<file path="config.mk">
export PLATFORM = asap7
export DESIGN_NAME = speed_selector
export DESIGN_NICKNAME = d
export VERILOG_FILES = /design/src/rtl/speed_selector.sv
export SDC_FILE = /design/constraint.sdc
export NUM_CORES = 1
export LEC_CHECK = 0
export BUFFER_PORTS_ARGS = -buffer_cell BUFx4_ASAP7_75t_R
export CAP_MARGIN = 20
export CORE_UTILIZATION = 25
export CORNER = BC
export DETAILED_ROUTE_END_ITERATION = 12
export PLACE_DENSITY = 0.45
export REMOVE_ABC_BUFFERS = 1
export SLEW_MARGIN = 20
export SYNTH_ARGS = -nofsm -noshare
export SYNTH_HDL_FRONTEND = slang
export SYNTH_SLANG_ARGS = --single-unit
</file>
<file path="constraint.sdc">
# times in ps, capacitances in fF
create_clock -name clk -period 180 [get_ports clk]
set_clock_uncertainty 5 [all_clocks]
set_input_delay 27 -clock clk [delete_from_list [all_inputs] [get_ports clk]]
set_output_delay 27 -clock clk [all_outputs]
set_load 3 [all_outputs]
</file>
<file path="src/rtl/speed_selector.sv">
// -----------------------------------------------------------------------------
// speed_selector
//
// Three-button speed selector for a PWM fan/motor stage. Raw push buttons
// are synchronised and debounced. Each press moves a 2-bit target level:
// stop > up > down when presses coincide. The registered duty_cycle output
// follows that target.
//
// Optional feature macro: SPEED_SOFT_START_EN
//   defined   : increases of the target are ramped one level per RAMP_CYCLES
//               cycles by an IDLE/RAMP controller; decreases apply at once.
//   undefined : duty_cycle loads the new target directly, busy is tied low
//               and no ramp timer exists.
//
// Parameters
//   DEBOUNCE_CYCLES : consecutive stable synchronised samples needed to
//                     accept a button level change (>= 2)
//   RAMP_CYCLES     : dwell cycles per level step during soft start (>= 2)
//
// Ports
//   clk        : system clock, rising edge
//   reset      : synchronous, active-low reset
//   btn_up     : raw asynchronous "faster" button, active high
//   btn_down   : raw asynchronous "slower" button, active high
//   btn_stop   : raw asynchronous "stop" button, active high
//   duty_cycle : registered level code (0=off, 1=75%, 2=87.5%, 3=99%)
//   busy       : duty_cycle has not yet reached the target level
//   level_chg  : one-cycle pulse in the cycle after duty_cycle changes
// -----------------------------------------------------------------------------
module speed_selector #(
  parameter int DEBOUNCE_CYCLES = 16,
  parameter int RAMP_CYCLES     = 1024
) (
  input  logic       clk,
  input  logic       reset,
  input  logic       btn_up,
  input  logic       btn_down,
  input  logic       btn_stop,
  output logic [1:0] duty_cycle,
  output logic       busy,
  output logic       level_chg
);

  // Bit positions of the buttons inside the packed button vectors.
  localparam int B_DOWN = 0;
  localparam int B_UP   = 1;
  localparam int B_STOP = 2;

  localparam int DW = $clog2(DEBOUNCE_CYCLES);

  // Reject illegal parameter values at elaboration time.
  if (DEBOUNCE_CYCLES < 2 || RAMP_CYCLES < 2) begin : g_param_check
    $error("speed_selector: DEBOUNCE_CYCLES and RAMP_CYCLES must be >= 2");
  end

  // ---------------------------------------------------------------------------
  // Synchroniser, debounce and press detection
  // ---------------------------------------------------------------------------
  logic [2:0]    raw;
  logic [2:0]    sync1;
  logic [2:0]    sync2;
  logic [2:0]    deb;
  logic [2:0]    deb_prev;
  logic [2:0]    press;
  logic [DW-1:0] deb_cnt [3];

  assign raw = {btn_stop, btn_up, btn_down};

  always_ff @(posedge clk) begin
    if (!reset) begin
      sync1    <= '0;
      sync2    <= '0;
      deb      <= '0;
      deb_prev <= '0;
      // NOTE: the counter array is real state that must restart from zero so
      // a reset abandons any debounce in progress; it is cleared element-wise.
      for (int i = 0; i < 3; i++) begin
        deb_cnt[i] <= '0;
      end
    end else begin
      // NOTE: non-blocking assignments let sync1->sync2 behave as two flops;
      // blocking here would collapse the synchroniser into a single stage.
      sync1    <= raw;
      sync2    <= sync1;
      deb_prev <= deb;
      for (int i = 0; i < 3; i++) begin
        if (sync2[i] == deb[i]) begin
          deb_cnt[i] <= '0;
        end else if (deb_cnt[i] == DW'(DEBOUNCE_CYCLES - 1)) begin
          // Stable for DEBOUNCE_CYCLES samples: accept the new level.
          deb[i]     <= sync2[i];
          deb_cnt[i] <= '0;
        end else begin
          deb_cnt[i] <= deb_cnt[i] + DW'(1);
        end
      end
    end
  end

  // Only the rising edge of the debounced level is an event; releases and
  // long holds produce nothing further.
  assign press = deb & ~deb_prev;

  // ---------------------------------------------------------------------------
  // Target level with stop > up > down priority
  // ---------------------------------------------------------------------------
  logic [1:0] target;
  logic [1:0] target_nxt;

  always_comb begin
    // NOTE: every path assigns target_nxt because of this default, so no
    // latch is inferred.
    target_nxt = target;
    if (press[B_STOP]) begin
      target_nxt = 2'd0;
    end else if (press[B_UP]) begin
      target_nxt = (target == 2'd3) ? 2'd3 : target + 2'd1;
    end else if (press[B_DOWN]) begin
      target_nxt = (target == 2'd0) ? 2'd0 : target - 2'd1;
    end
  end

  // ---------------------------------------------------------------------------
  // Output controller
  // ---------------------------------------------------------------------------
  logic [1:0] duty_nxt;

`ifdef SPEED_SOFT_START_EN
  localparam int RW = $clog2(RAMP_CYCLES);

  typedef enum logic {
    S_IDLE = 1'b0,  // duty_cycle == target
    S_RAMP = 1'b1   // duty_cycle <  target, stepping up
  } state_t;

  state_t        state;
  state_t        state_nxt;
  logic [RW-1:0] ramp_timer;
  logic [RW-1:0] timer_nxt;

  always_comb begin
    state_nxt = state;
    duty_nxt  = duty_cycle;
    timer_nxt = ramp_timer;
    if (target_nxt < duty_cycle) begin
      // Slowing down is never ramped, whatever the current state.
      duty_nxt  = target_nxt;
      state_nxt = S_IDLE;
      timer_nxt = '0;
    end else if (state == S_IDLE) begin
      if (target_nxt > duty_cycle) begin
        state_nxt = S_RAMP;
        timer_nxt = '0;
      end
    end else if (target_nxt == duty_cycle) begin
      // A stop that lands exactly on the current level ends the ramp.
      state_nxt = S_IDLE;
      timer_nxt = '0;
    end else if (ramp_timer == RW'(RAMP_CYCLES - 1)) begin
      duty_nxt  = duty_cycle + 2'd1;
      timer_nxt = '0;
      if (duty_cycle + 2'd1 == target_nxt) begin
        state_nxt = S_IDLE;
      end
    end else begin
      // Further up presses only raise the target; the timer keeps running.
      timer_nxt = ramp_timer + RW'(1);
    end
  end

  assign busy = (duty_cycle != target);
`else
  // Without soft start the output tracks the target on the same edge.
  assign duty_nxt = target_nxt;
  assign busy     = 1'b0;
`endif

  always_ff @(posedge clk) begin
    if (!reset) begin
      target     <= 2'd0;
      duty_cycle <= 2'd0;
      level_chg  <= 1'b0;
`ifdef SPEED_SOFT_START_EN
      state      <= S_IDLE;
      ramp_timer <= '0;
`endif
    end else begin
      target     <= target_nxt;
      duty_cycle <= duty_nxt;
      // High while the freshly loaded duty_cycle differs from its old value.
      level_chg  <= (duty_nxt != duty_cycle);
`ifdef SPEED_SOFT_START_EN
      state      <= state_nxt;
      ramp_timer <= timer_nxt;
`endif
    end
  end

endmodule

</file>
* Word level (Yosys, flattened, before mapping)
Memory sizes are Yosys's and may differ from the RTL's. Index checks and enable logic that the tools add are counted.
Cells by class: eq/ne operators 8, reductions and logical operators 4, add/subtract/negate cells 5, bitwise gates (word level) 14, muxes and demuxes 48
Operators with widths (number):
- $mux W4 | 9
- $mux W1 | 34
- $add A4 B1 Y4 const B | 3
- $eq A4 B4 Y1 const B | 3
- $mux W2 | 5
- $or A1 B1 Y1 | 9
- $reduce_and A2 Y1 | 3
- $and A3 B3 Y3 | 1
- $eq A1 B1 Y1 | 3
- $not A1 Y1 | 3
- $not A3 Y3 | 1
- $add A2 B1 Y2 const B | 1
- $eq A2 B2 Y1 const B | 1
- $logic_not A2 Y1 | 1
- $ne A2 B2 Y1 | 1
- $sub A2 B1 Y2 const B | 1
Storage, ports and cells: logic and storage cells 88, flip-flop bits (word level) 15, RAM bits 12, memories kept 1, bits of input ports 5, output and inout port bits 4
Memory list:
- deb_cnt | depth 3, bits a word 4, read ports 3, clocked after memory_dff 0, wr ports 3, line 65 | logic [DW-1:0] deb_cnt [3];

* Depth between registers and ports, before layout
Gate-level depths: netlist of the first run. An unclocked memory read counts as a cell.
depth after elaboration 8, gate-level depth with buffers 4, gate-level depth less buffers 4

* Worst setup path before layout of the first run
No wires, ideal clock.
kind reg-to-reg, from register deb[1], to register level_chg, path slack 40.0 ps, buffers on the path 0, setup time 10.1 ps, stages on the path, launching flop included 5, arrival time 124.9 ps, required time 164.9 ps, period minus slack after synthesis 140.0 ps, path through DFFHQNx1 > INVx2 > AO22x2 > AO22x1 > OA211x2
On the way: cells in the longest elaborated chain, start to end 4
Ends and longest elaborated chain:
- start, declared | line 62 | logic [2:0] deb;
- start signal, assigned by index | line 91 | deb[i] <= sync2[i];
- $and A3 B3 Y3 | line 102 | assign press = deb & ~deb_prev;
- $mux W2 | line 116 | end else if (press[B_UP]) begin
- $mux W2 | line 114 | if (press[B_STOP]) begin
- $ne A2 B2 Y1 | line 191 | level_chg <= (duty_nxt != duty_cycle);
- end signal, assigned | line 191
- end, declared | line 41 | output logic level_chg
No other way between the ends. A chain may end at the register's enable or synchronous reset.

==> results of run 1 <==
[routing by layer]
metal	up-vias	track usage [%]
M1	379	-
M2	487	5.668
M3	22	4.971
M4	7	0.5826
M5	0	1.865
M6	0	0
M7	-	0
[path summary, 6_finish.rpt]
| path | startpoint | to | slack, ps | depth (start not counted) |
|---|---|---|---|---|
| max | target[1]$_SDFF_PN0_ | duty_cycle[1] | 20 | 2 |
| max reg2reg | deb[1]$_SDFFE_PN0P_ | deb_cnt[1][2]$_SDFF_PN0_ | 38 | 3 |
| min | btn_stop | sync1[2]$_SDFF_PN0_ | 10 | 3 |
| min reg2reg | sync1[1]$_SDFF_PN0_ | sync2[1]$_SDFF_PN0_ | 34 | 2 |
[cells by family (layout without fill, tap and decap cells)]
| logic type | Yosys count | after routing |
|---|---|---|
| AO/OA/AOI/OAI | 15 | 15 |
| XOR/XNOR | 6 | 6 |
| buffers and inverters | 15 | 26 |
| flip-flops | 27 | 27 |
| other | 1 | 1 |
| AND/OR/NAND/NOR | 45 | 45 |
[where the power goes]
group / internal (mW) / switching [mW] / leakage, nW
logic: 0.00931 / 0.00667 / 6.18
registers: 0.227 / 0.00232 / 4.43
clock network: 0.0300 / 0.0682 / 0.174
[timing repair]
| item | 4_1_cts | 5_1_grt |
|---|---|---|
| gates resized for setup | 0 | 0 |
| hold endpoints to repair | 3 | 0 |
| hold buffers | 3 | 0 |
[placed cells by master (no fill, tap or decap), types with 2 or more instances in the layout]
master	synthesis	final
OA211x2	4	4
NAND2x1	6	6
XOR2x2	6	6
DFFHQNx1	27	27
INVx2	2	2
OR4x1	3	3
NOR2x1	2	2
BUFx2	3	7
AND2x2	15	15
OAI21x1	5	5
AND3x1	13	13
AO21x1	3	3
OR3x1	4	4
BUFx4	0	7
INVx1	9	9
[state kept, by name, summed over array words and instances (netlist names)]
name	flops
deb	3
deb_cnt	12
deb_prev	3
level_chg	1
sync1	3
sync2	3
target	2
[area by class of cell]
cell class                      instances  area [um^2]
Clock buffer                            4       0.2916
Fill cell                             280        41.16
Inverter                               11       0.5103
Multi-Input combinational cell         66        6.663
Sequential cell                        27        7.873
Tap cell                               56        1.633
Tie cell                                1      0.04374
Timing Repair Buffer                   11        1.021
[through the flow]
step	util, %	power (mW)	hold WS (ps)	area, um^2
after global routing	30.47	0.3518	8.553	18.04
after CTS	30.47	0.3458	9.274	18.04
final	30.47	0.3439	10.00	18.04
after floorplan	-	0.2466	21.46	15.09
after detailed placement	29.61	0.2532	36.62	17.53
after global placement	29.61	0.2531	36.76	17.53
[worst min-delay path, stage by stage]
cell    delay (ps)
BUFx2           10
BUFx4           17
AND2x2          13
==> summary.txt, run 1 <==
Run status
  • Outcome: complete, no violations

Yosys
  • Synth Flop Type: DFFHQNx1
  • Synthesized area per cell: approximately 0.14 um^2
  • Async S/R FF share, synth: 0%
  • Distinct cells, synth: 21
  • Largest family of logic cells by synthesized area: simple AND/OR/NAND/NOR gates
  • Ranking of synthesized cells by area: DFFHQNx1 51%, AND2x2 8.5%, AND3x1 7.4%
  • Yosys reg bits: 27
  • Synth cell count leaders: 27 x DFFHQNx1, 15 x AND2x2, 13 x AND3x1
  • Area share of xor/xnor cells in the synthesized design: under 10%
  • Post-synthesis simple-gate area fraction: about 26%
  • Most frequent cell after synthesis: DFFHQNx1
  • Seq/Total Area, Yosys: between 50% and 60%
  • Cells after Synth: ~110
  • Post-Syn Area: ~15 um^2
  • Synth warnings: 1
  • Top-area cell type share of the netlist area: 50.94%
  • Leading area contributor after synthesis: DFFHQNx1
  • Post-synthesis compound-gate area fraction: 11.04%
  • Adder-Cell Fraction of Synth Area: 0%

Global route
  • GRT Resource Usage Total: between 2 and 3%
  • Overflow after GRT: 0
  • Largest net degree at the start of global routing: 25
  • First-pass GRT wire length: roughly 340 um
  • Vias in the first global route: ~840

Clocking
  • TritonCTS clock tree: done
  • Worst-path clk slew: around 34 ps
  • CTS H-tree depth: 1
  • CTS root buffer: BUFx2
  • Clock sink count: 27
  • CTS max path bufs: 2
  • Post-CTS setup buffers: 0
  • Worst-Skew Late Latency: between 30 and 40 ps
  • Cts bufs inserted: 3

Pwr
  • PD cells: between 15000 and 20000 mW/mm^2
  • Leak pwr: 10.78 nW
  • VDD IR max: approximately 3.6 mV

Placement
  • HPWL after detailed placement: approximately 150 um
  • DP Worst Slack: between 30 and 40 ps
  • # port buffers: 7
  • Placed insts: about 170
  • Routability congestion estimate: 0.5011

Critical path
  • CP max stage delay: ~56 ps
  • Buffers & Inverters on Critical Path: 2
  • CP Capture Type: output pin
  • CP required: about 150 ps
  • Critical Path Fanout Max: 5
  • CP max stage cell: DFFHQNx1
  • CP Class: flop to output pin
  • Crit-path leading delay family: flip-flops
  • Cells along the critical path: INVx2 > BUFx4
  • Critical Path Start Type: flop
  • Crit path arrival time: 128 ps

Finish
  • Share of layout cells above drive strength 1: a little over a third
  • Final Instance Count excl. Fillers: 176
  • Area Overhead vs Synth: 16.70%
  • # nets final: ~130
  • ANT cells: 0

Detailed routing
  • Vias per cell: ~5.1
  • Average routed wire per standard cell: ~1.1 um
  • M3 WL: between 90 and 100 um
  • WL M2: about 90 um
  • Wirelength, routed: between 200 and 250 um
  • Residual DRC: 0
  • Total number of vias: 895
  • ANT nets after route: 0
  • WL M4: ~8 um
  • First drt pass iteration count: 2
  • Top routing layer used: M5
  • Number of DRC markers in iteration 0: 7

STA
  • Total negative slack: 0 ps
  • Slew at the pin with the worst max-slew slack: between 40 and 50 ps
  • Unrepaired setup endpoints after global routing: no
  • Fin crit period: around 160 ps
  • Rel. slew slack: roughly 86%
  • Final WS setup: between 15 and 20 ps
  • Hold Fails Final Rpt: 0
  • FMAX: approximately 6200 MHz
  • Max-slew violations: 0
  • Final period utilization: 88.98%
  • Setup violations, final: 0

Floorplan
  • Die width: 9.862 um
  • Initial core utilization: a little over a quarter
  • Area of the core: 59.19 um^2
  • Die Y-Extent: 9.862 um
  • IO Pins: 9
  • Rows: 28
  • Die ar.: 97.26 um^2

Hold path
  • Hold WC Path Type: input pin to flop

Flow run
  • MaxCap Viol Count: 0
No activity file was read; power rests on OpenSTA's default activity.
==> run 2, diff against run 1 <==
--- a/config.mk
+++ b/config.mk
@@ -7,10 +7,10 @@
 export LEC_CHECK = 0
 export BUFFER_PORTS_ARGS = -buffer_cell BUFx4_ASAP7_75t_R
 export CAP_MARGIN = 20
-export CORE_UTILIZATION = 25
+export CORE_UTILIZATION = 55
 export CORNER = BC
 export DETAILED_ROUTE_END_ITERATION = 12
-export PLACE_DENSITY = 0.45
+export PLACE_DENSITY = 0.79
 export REMOVE_ABC_BUFFERS = 1
 export SLEW_MARGIN = 20
 export SYNTH_ARGS = -nofsm -noshare
==> constraint.sdc (replaced) <==
# times in ps, capacitances in fF
create_clock -name clk -period 160 [get_ports clk]
set_clock_uncertainty 5 [all_clocks]
set_input_delay 24 -clock clk [delete_from_list [all_inputs] [get_ports clk]]
set_output_delay 24 -clock clk [all_outputs]
set_load 3 [all_outputs]
==> summary.txt, run 2 (synthesized netlist as in run 1, its figures left out) <==
Detailed routing
  • Residual DRC: 0 (unchanged)
  • First drt pass iteration count: 3 (was 2)
  • WL M4: 13 um (was 8 um)
  • ANT nets after route: 0 (unchanged)
  • Number of DRC markers in iteration 0: 12 (was 7)
  • Total number of vias: 889 (was 895)
  • Vias per cell: 5.454 (was 5.085)
  • Average routed wire per standard cell: 1.184 um (was 1.142 um)
  • M3 WL: 99 um (was 94 um)
  • Wirelength, routed: 193 um (was 201 um)
  • WL M2: 76 um (was 90 um)

Critical path
  • Cells along the critical path: BUFx3 > INVx1 > BUFx4 (was INVx2 > BUFx4)
  • CP required: 131 ps (was 148 ps)
  • Worst R2R Path Depth: 4 (was 3)
  • R2R Setup Slk: 19 ps (was 38 ps)
  • Crit-path leading delay family: flip-flops (unchanged)
  • Crit path arrival time: 126 ps (was 128 ps)
  • CP Capture Type: output pin (unchanged)
  • Worst setup path end: duty_cycle[0] (was duty_cycle[1])
  • Critical Path Fanout Max: 4 (was 5)
  • Buffers & Inverters on Critical Path: 3 (was 2)
  • Reg2reg end: level_chg$_SDFF_PN0_ (was deb_cnt[1][2]$_SDFF_PN0_)
  • Stages on the worst setup path: 3 (was 2)
  • Critical Path Start: target[0]$_SDFF_PN0_ (was target[1]$_SDFF_PN0_)
  • Critical Path Start Type: flop (unchanged)
  • CP Class: flop to output pin (unchanged)
  • CP max stage cell: DFFHQNx1 (unchanged)
  • CP max stage delay: 45 ps (was 56 ps)
  • RR Startpoint: deb[1]$_SDFFE_PN0P_ (unchanged)

Hold path
  • Hold depth: 2 (was 3)
  • Hold WC Path Type: input pin to flop (unchanged)

Floorplan
  • Die ar.: 53.29 um^2 (was 97.26 um^2)
  • Area of the core: 26.87 um^2 (was 59.19 um^2)
  • Die width: 7.300 um (was 9.862 um)
  • IO Pins: 9 (unchanged)
  • Rows: 19 (was 28)
  • Initial core utilization: 57.52% (was 26.11%)
  • Die Y-Extent: 7.300 um (was 9.862 um)

STA
  • Setup violations, final: 0 (unchanged)
  • Min Hold Slack: 6.332 ps (was 10.00 ps)
  • FMAX: between 6000 and 7000 MHz
  • Final WS setup: 5.305 ps (was 19.83 ps)
  • Slew at the pin with the worst max-slew slack: 43.68 ps (was 43.55 ps)
  • Rel. slew slack: 86.35% (was 86.39%)
  • Final period utilization: between 90% and 100%
  • Max-slew violations: 0 (unchanged)
  • Unrepaired setup endpoints after global routing: no (unchanged)
  • Fin crit period: between 150 and 200 ps
  • Total negative slack: 0 ps (unchanged)
  • Hold Fails Final Rpt: 0 (unchanged)

Global route
  • Vias in the first global route: 886 (was 836)
  • Overflow after GRT: 0 (unchanged)
  • GRT Resource Usage Total: 5.206% (was 2.663%)
  • Largest net degree at the start of global routing: 25 (unchanged)
  • First-pass GRT wire length: 346 um (was 335 um)

Pwr
  • PD cells: 23350 mW/mm^2 (was 19070 mW/mm^2)
  • Switch share: 20.67% (was 22.44%)
  • Int Power: 0.3356 mW (was 0.2667 mW)
  • Leak pwr: 11.74 nW (was 10.78 nW)
  • Total chip power: 0.4231 mW (was 0.3439 mW)
  • Combinational share of power: 4.7% (was 4.6%)
  • Reg power frac: 60.9% (was 66.8%)
  • Clock power share: 34.4% (was 28.5%)
  • Psw: 0.08746 mW (was 0.07717 mW)
  • VDD IR max: 9.977 mV (was 3.622 mV)

Finish
  • Max reg flops: 12 (unchanged)
  • Commonest non-fill, non-tap cell in the layout: DFFHQNx1 (unchanged)
  • # nets final: 131 (was 126)
  • Share of layout cells above drive strength 1: 40.00% (was 36.67%)
  • Area Overhead vs Synth: 17.26% (was 16.70%)
  • Commonest cells after routing, fill and taps aside: 26 x DFFHQNx1, 15 x AND2x2, 13 x AND3x1, 9 x INVx1, 7 x BUFx4 (was 27 x DFFHQNx1, 15 x AND2x2, 13 x AND3x1, 9 x INVx1)
  • Area of the multi-input gates: 6.663 um^2 (unchanged)
  • Largest reg by FF count: deb_cnt (unchanged)
  • Final instance area: 18.12 um^2 (was 18.04 um^2)
  • Layout fillers: 129 (was 280)
  • FF+latch area: 7.888 um^2 (was 7.873 um^2)
  • ANT cells: 0 (unchanged)

Placement
  • HPWL after detailed placement: 139.4 um (was 146.5 um)
  • DP Worst Slack: 15.01 ps (was 35.80 ps)
  • # port buffers: 7 (unchanged)
  • Placed Area: 17.26 um^2 (was 17.53 um^2)
  • Routability congestion estimate: 0.4799 (was 0.5011)

Clocking
  • TritonCTS clock tree: done (unchanged)
  • Worst-Skew Late Latency: 38 ps (about the same)
  • Worst-path clk slew: 33 ps (was 34 ps)
  • Clock sink count: 27 (unchanged)
  • CTS max path bufs: 2 (unchanged)
  • CTS H-tree depth: 1 (unchanged)
  • CTS root buffer: BUFx2 (unchanged)
  • Cts bufs inserted: 3 (unchanged)

Run status
  • Outcome: complete, no violations (unchanged)

Flow run
  • MaxCap Viol Count: 0 (unchanged)
[run 2: cell types whose count changed in the layout (fill, tap and decap cells not counted)]
cell	before	now
BUFx12	0	1
BUFx3	1	6
DFFHQNx1	27	26
BUFx2	7	6
DFFHQNx2	0	1
[run 2: power groups by stage]
stage,Sequential (mW),Combinational [mW],Clock [mW]
3_3_place_gp,0.267,0.0179,0
2_1_floorplan,0.268,0.00936,0
3_5_place_dp,0.268,0.0181,0
4_1_cts,0.258,0.0198,0.146
5_1_grt,0.258,0.0208,0.151
6_report,0.258,0.0198,0.146
[run 2: stage by stage]
step,utilization (%),cells
finish,67.44,163
floorplan,-,105
global placement,64.24,154
CTS,66.74,161
global route,67.44,163
detailed placement,64.24,154
[run 2: what timing repair did]
item | in CTS | in global routing
resized for setup | 0 | 1
setup endpoints to repair | 0 | 2
hold buffers | 3 | 0
hold endpoints to repair | 3 | 0
setup buffers | 0 | 2
[run 2: worst min-delay path by stage]
stage | start | to | slack (ps)
5_1_grt | btn_up | sync1[1]$_SDFF_PN0_ | 6
3_5_place_dp | sync1[1]$_SDFF_PN0_ | sync2[1]$_SDFF_PN0_ | 37
6_report | reset | deb_cnt[2][1]$_SDFF_PN0_ | 6
3_3_place_gp | sync1[1]$_SDFF_PN0_ | sync2[1]$_SDFF_PN0_ | 37
4_1_cts | btn_up | sync1[1]$_SDFF_PN0_ | 7
2_1_floorplan | reset | deb_cnt[0][1]$_SDFF_PN0_ | 18
[run 2: worst register-to-register path, delay by kind of cell, from the launching register on]
family / cells / stage delay [ps]
compound gates: 3 / 66
flops: 1 / 58
buf+inv: 1 / 14
[run 2: cell type report]
class,instances,area share (%)
clock buffer,4,2.494
inverter,11,2.816
multi-input combinational,66,36.77
tie,1,0.2414
timing repair buffer,16,8.045
sequential,27,43.52
tap,38,6.114
[run 2: routing by layer]
layer | GRT usage, % | share of wire, % | vias up
M1 | - | - | 389
M2 | 10.23 | 39 | 466
M3 | 10.85 | 51 | 28
M4 | 2.031 | 6.7 | 6
M5 | 2.326 | 2.6 | 0
M6 | 0 | 0 | 0
M7 | 0 | 0 | -
==> run 3, diff against run 2 <==
--- a/config.mk
+++ b/config.mk
@@ -10,6 +10,7 @@
 export CORE_UTILIZATION = 55
 export CORNER = BC
 export DETAILED_ROUTE_END_ITERATION = 12
+export HOLD_SLACK_MARGIN = 15.0
 export PLACE_DENSITY = 0.79
 export REMOVE_ABC_BUFFERS = 1
 export SLEW_MARGIN = 20
==> summary.txt, run 3 (synthesized netlist as in run 1, its figures left out) <==
Run status
  • Outcome: complete, no violations (unchanged)

STA
  • Setup violations, final: 0 (unchanged)
  • FMAX: 6469 MHz (was 6464 MHz)
  • Slew at the pin with the worst max-slew slack: 43.68 ps (about the same)
  • Total negative slack: 0 ps (unchanged)
  • Rel. slew slack: 86.35% (about the same)
  • Unrepaired setup endpoints after global routing: no (unchanged)
  • Min Hold Slack: 18.22 ps (was 6.332 ps)
  • Final period utilization: 96.62% (was 96.68%)
  • Fin crit period: 154.6 ps (was 154.7 ps)
  • Max-slew violations: 0 (unchanged)
  • Hold Fails Final Rpt: 0 (unchanged)

Critical path
  • Critical Path Fanout Max: 4 (unchanged)
  • R2R Setup Slk: 19 ps (about the same)
  • Critical Path Start Type: flop (unchanged)
  • CP Capture Type: output pin (unchanged)
  • CP required: 131 ps (about the same)
  • CP Class: flop to output pin (unchanged)
  • Crit path arrival time: 126 ps (about the same)

Floorplan
  • Rows: 19 (unchanged)
  • Initial core utilization: 57.52% (unchanged)
  • Die width: 7.300 um (unchanged)
  • Area of the core: 26.87 um^2 (unchanged)
  • Die ar.: 53.29 um^2 (unchanged)
  • Die Y-Extent: 7.300 um (unchanged)
  • IO Pins: 9 (unchanged)

Detailed routing
  • WL M4: 15 um (was 13 um)
  • Vias per cell: 5.394 (was 5.454)
  • M3 WL: 100 um (was 99 um)
  • WL M2: 74 um (was 76 um)
  • Total number of vias: 917 (was 889)
  • Residual DRC: 0 (unchanged)
  • First drt pass iteration count: 4 (was 3)
  • Wirelength, routed: 196 um (was 193 um)
  • Number of DRC markers in iteration 0: 10 (was 12)
  • Average routed wire per standard cell: 1.153 um (was 1.184 um)
  • ANT nets after route: 0 (unchanged)
  • Top routing layer used: M5 (unchanged)

Finish
  • Max reg flops: 12 (unchanged)
  • Share of layout cells above drive strength 1: 43.18% (was 40.00%)
  • Commonest cells after routing, fill and taps aside: 26 x DFFHQNx1, 15 x AND2x2, 13 x AND3x1, 13 x BUFx2, 9 x INVx1 (was 26 x DFFHQNx1, 15 x AND2x2, 13 x AND3x1, 9 x INVx1, 7 x BUFx4)
  • Area of the multi-input gates: 6.663 um^2 (unchanged)
  • Area Overhead vs Synth: 20.56% (was 17.26%)
  • # nets final: 138 (was 131)
  • ANT cells: 0 (unchanged)
  • FF+latch area: 7.888 um^2 (unchanged)
  • Layout fillers: 127 (was 129)
  • Final instance area: 18.63 um^2 (was 18.12 um^2)
  • Final Instance Count excl. Fillers: 170 (was 163)
  • Commonest non-fill, non-tap cell in the layout: DFFHQNx1 (unchanged)
  • Largest reg by FF count: deb_cnt (unchanged)

Global route
  • Vias in the first global route: 905 (was 886)
  • Overflow after GRT: 0 (unchanged)
  • GRT Resource Usage Total: 5.234% (was 5.206%)
  • Largest net degree at the start of global routing: 25 (unchanged)
  • First-pass GRT wire length: 348 um (was 346 um)

Clocking
  • Worst-path clk slew: 32 ps (was 33 ps)
  • Clock sink count: 27 (unchanged)
  • Cts bufs inserted: 3 (unchanged)
  • CTS H-tree depth: 1 (unchanged)
  • Worst-Skew Late Latency: 37 ps (was 38 ps)
  • TritonCTS clock tree: done (unchanged)
  • CTS root buffer: BUFx2 (unchanged)
  • CTS max path bufs: 2 (unchanged)

Placement
  • HPWL after detailed placement: 139.4 um (unchanged)
  • Routability congestion estimate: 0.4799 (unchanged)
  • # port buffers: 7 (unchanged)
  • Placed Area: 17.26 um^2 (unchanged)
  • Placed insts: 154 (unchanged)

Pwr
  • Clock power share: 34.0% (was 34.4%)
  • Int Power: 0.3384 mW (was 0.3356 mW)
  • VDD IR max: 9.997 mV (was 9.977 mV)
  • Total chip power: 0.4260 mW (was 0.4231 mW)
  • Combinational share of power: 5.5% (was 4.7%)
  • Reg power frac: 60.5% (was 60.9%)
  • Switch share: 20.56% (was 20.67%)
  • PD cells: 22860 mW/mm^2 (was 23350 mW/mm^2)
  • Psw: 0.08758 mW (was 0.08746 mW)
  • Leak pwr: 12.05 nW (was 11.74 nW)

Hold path
  • Hold WC Path Type: input pin to flop (unchanged)

Flow run
  • MaxCap Viol Count: 0 (unchanged)
-- run 3: changes by cell type in the layout (fill, tap and decap cells not counted) --
cell   before  now
BUFx2       6   13
-- run 3: final timing paths --
path | from | end | depth (start not counted)
worst min register to register | sync1[1]$_SDFF_PN0_ | sync2[1]$_SDFF_PN0_ | 2
worst max register to register | deb[1]$_SDFFE_PN0P_ | level_chg$_SDFF_PN0_ | 4
worst min-delay path | reset | deb_cnt[2][1]$_SDFF_PN0_ | 3
worst max-delay path | target[0]$_SDFF_PN0_ | duty_cycle[0] | 3
-- run 3: per-layer routing --
metal	track usage [%]	vias to the layer above
M4	2.112	6
M5	2.326	0
M1	-	403
M7	0	-
M6	0	0
M3	11.10	30
M2	10.01	478
-- run 3: area by class of cell --
class	instances	share of cell area [%]
Sequential cell	27	42.33
Multi-Input combinational cell	66	35.76
Timing Repair Buffer	23	10.56
Tap cell	38	5.947
Inverter	11	2.739
Clock buffer	4	2.426
Tie cell	1	0.2347
-- run 3: power groups by stage --
stage / Combinational [mW] / Clock, mW / Sequential (mW)
5_1_grt: 0.0245 / 0.152 / 0.258
3_3_place_gp: 0.0179 / 0 / 0.267
6_report: 0.0234 / 0.145 / 0.258
2_1_floorplan: 0.00936 / 0 / 0.268
4_1_cts: 0.0234 / 0.146 / 0.258
3_5_place_dp: 0.0181 / 0 / 0.268
-- run 3: through the flow --
| stage | util [%] | setup WS (ps) |
|---|---|---|
| detailed placement | 64.24 | 15.01 |
| global placement | 64.24 | 17.89 |
| finish | 69.34 | 5.413 |
| global route | 69.34 | 1.491 |
| floorplan | - | 20.01 |
| CTS | 68.64 | 2.752 |
-- run 3: critical path, cell delays in order (launching register included) --
cell and delay [ps]:
DFFHQNx1 45, BUFx3 18, INVx1 6, BUFx4 19
-- run 3: what timing repair did --
action,in CTS,in global routing
setup buffers,0,2
setup endpoints to repair,0,2
endpoints found under the hold margin,18,0
gates resized for setup,0,1
hold buffers,10,0
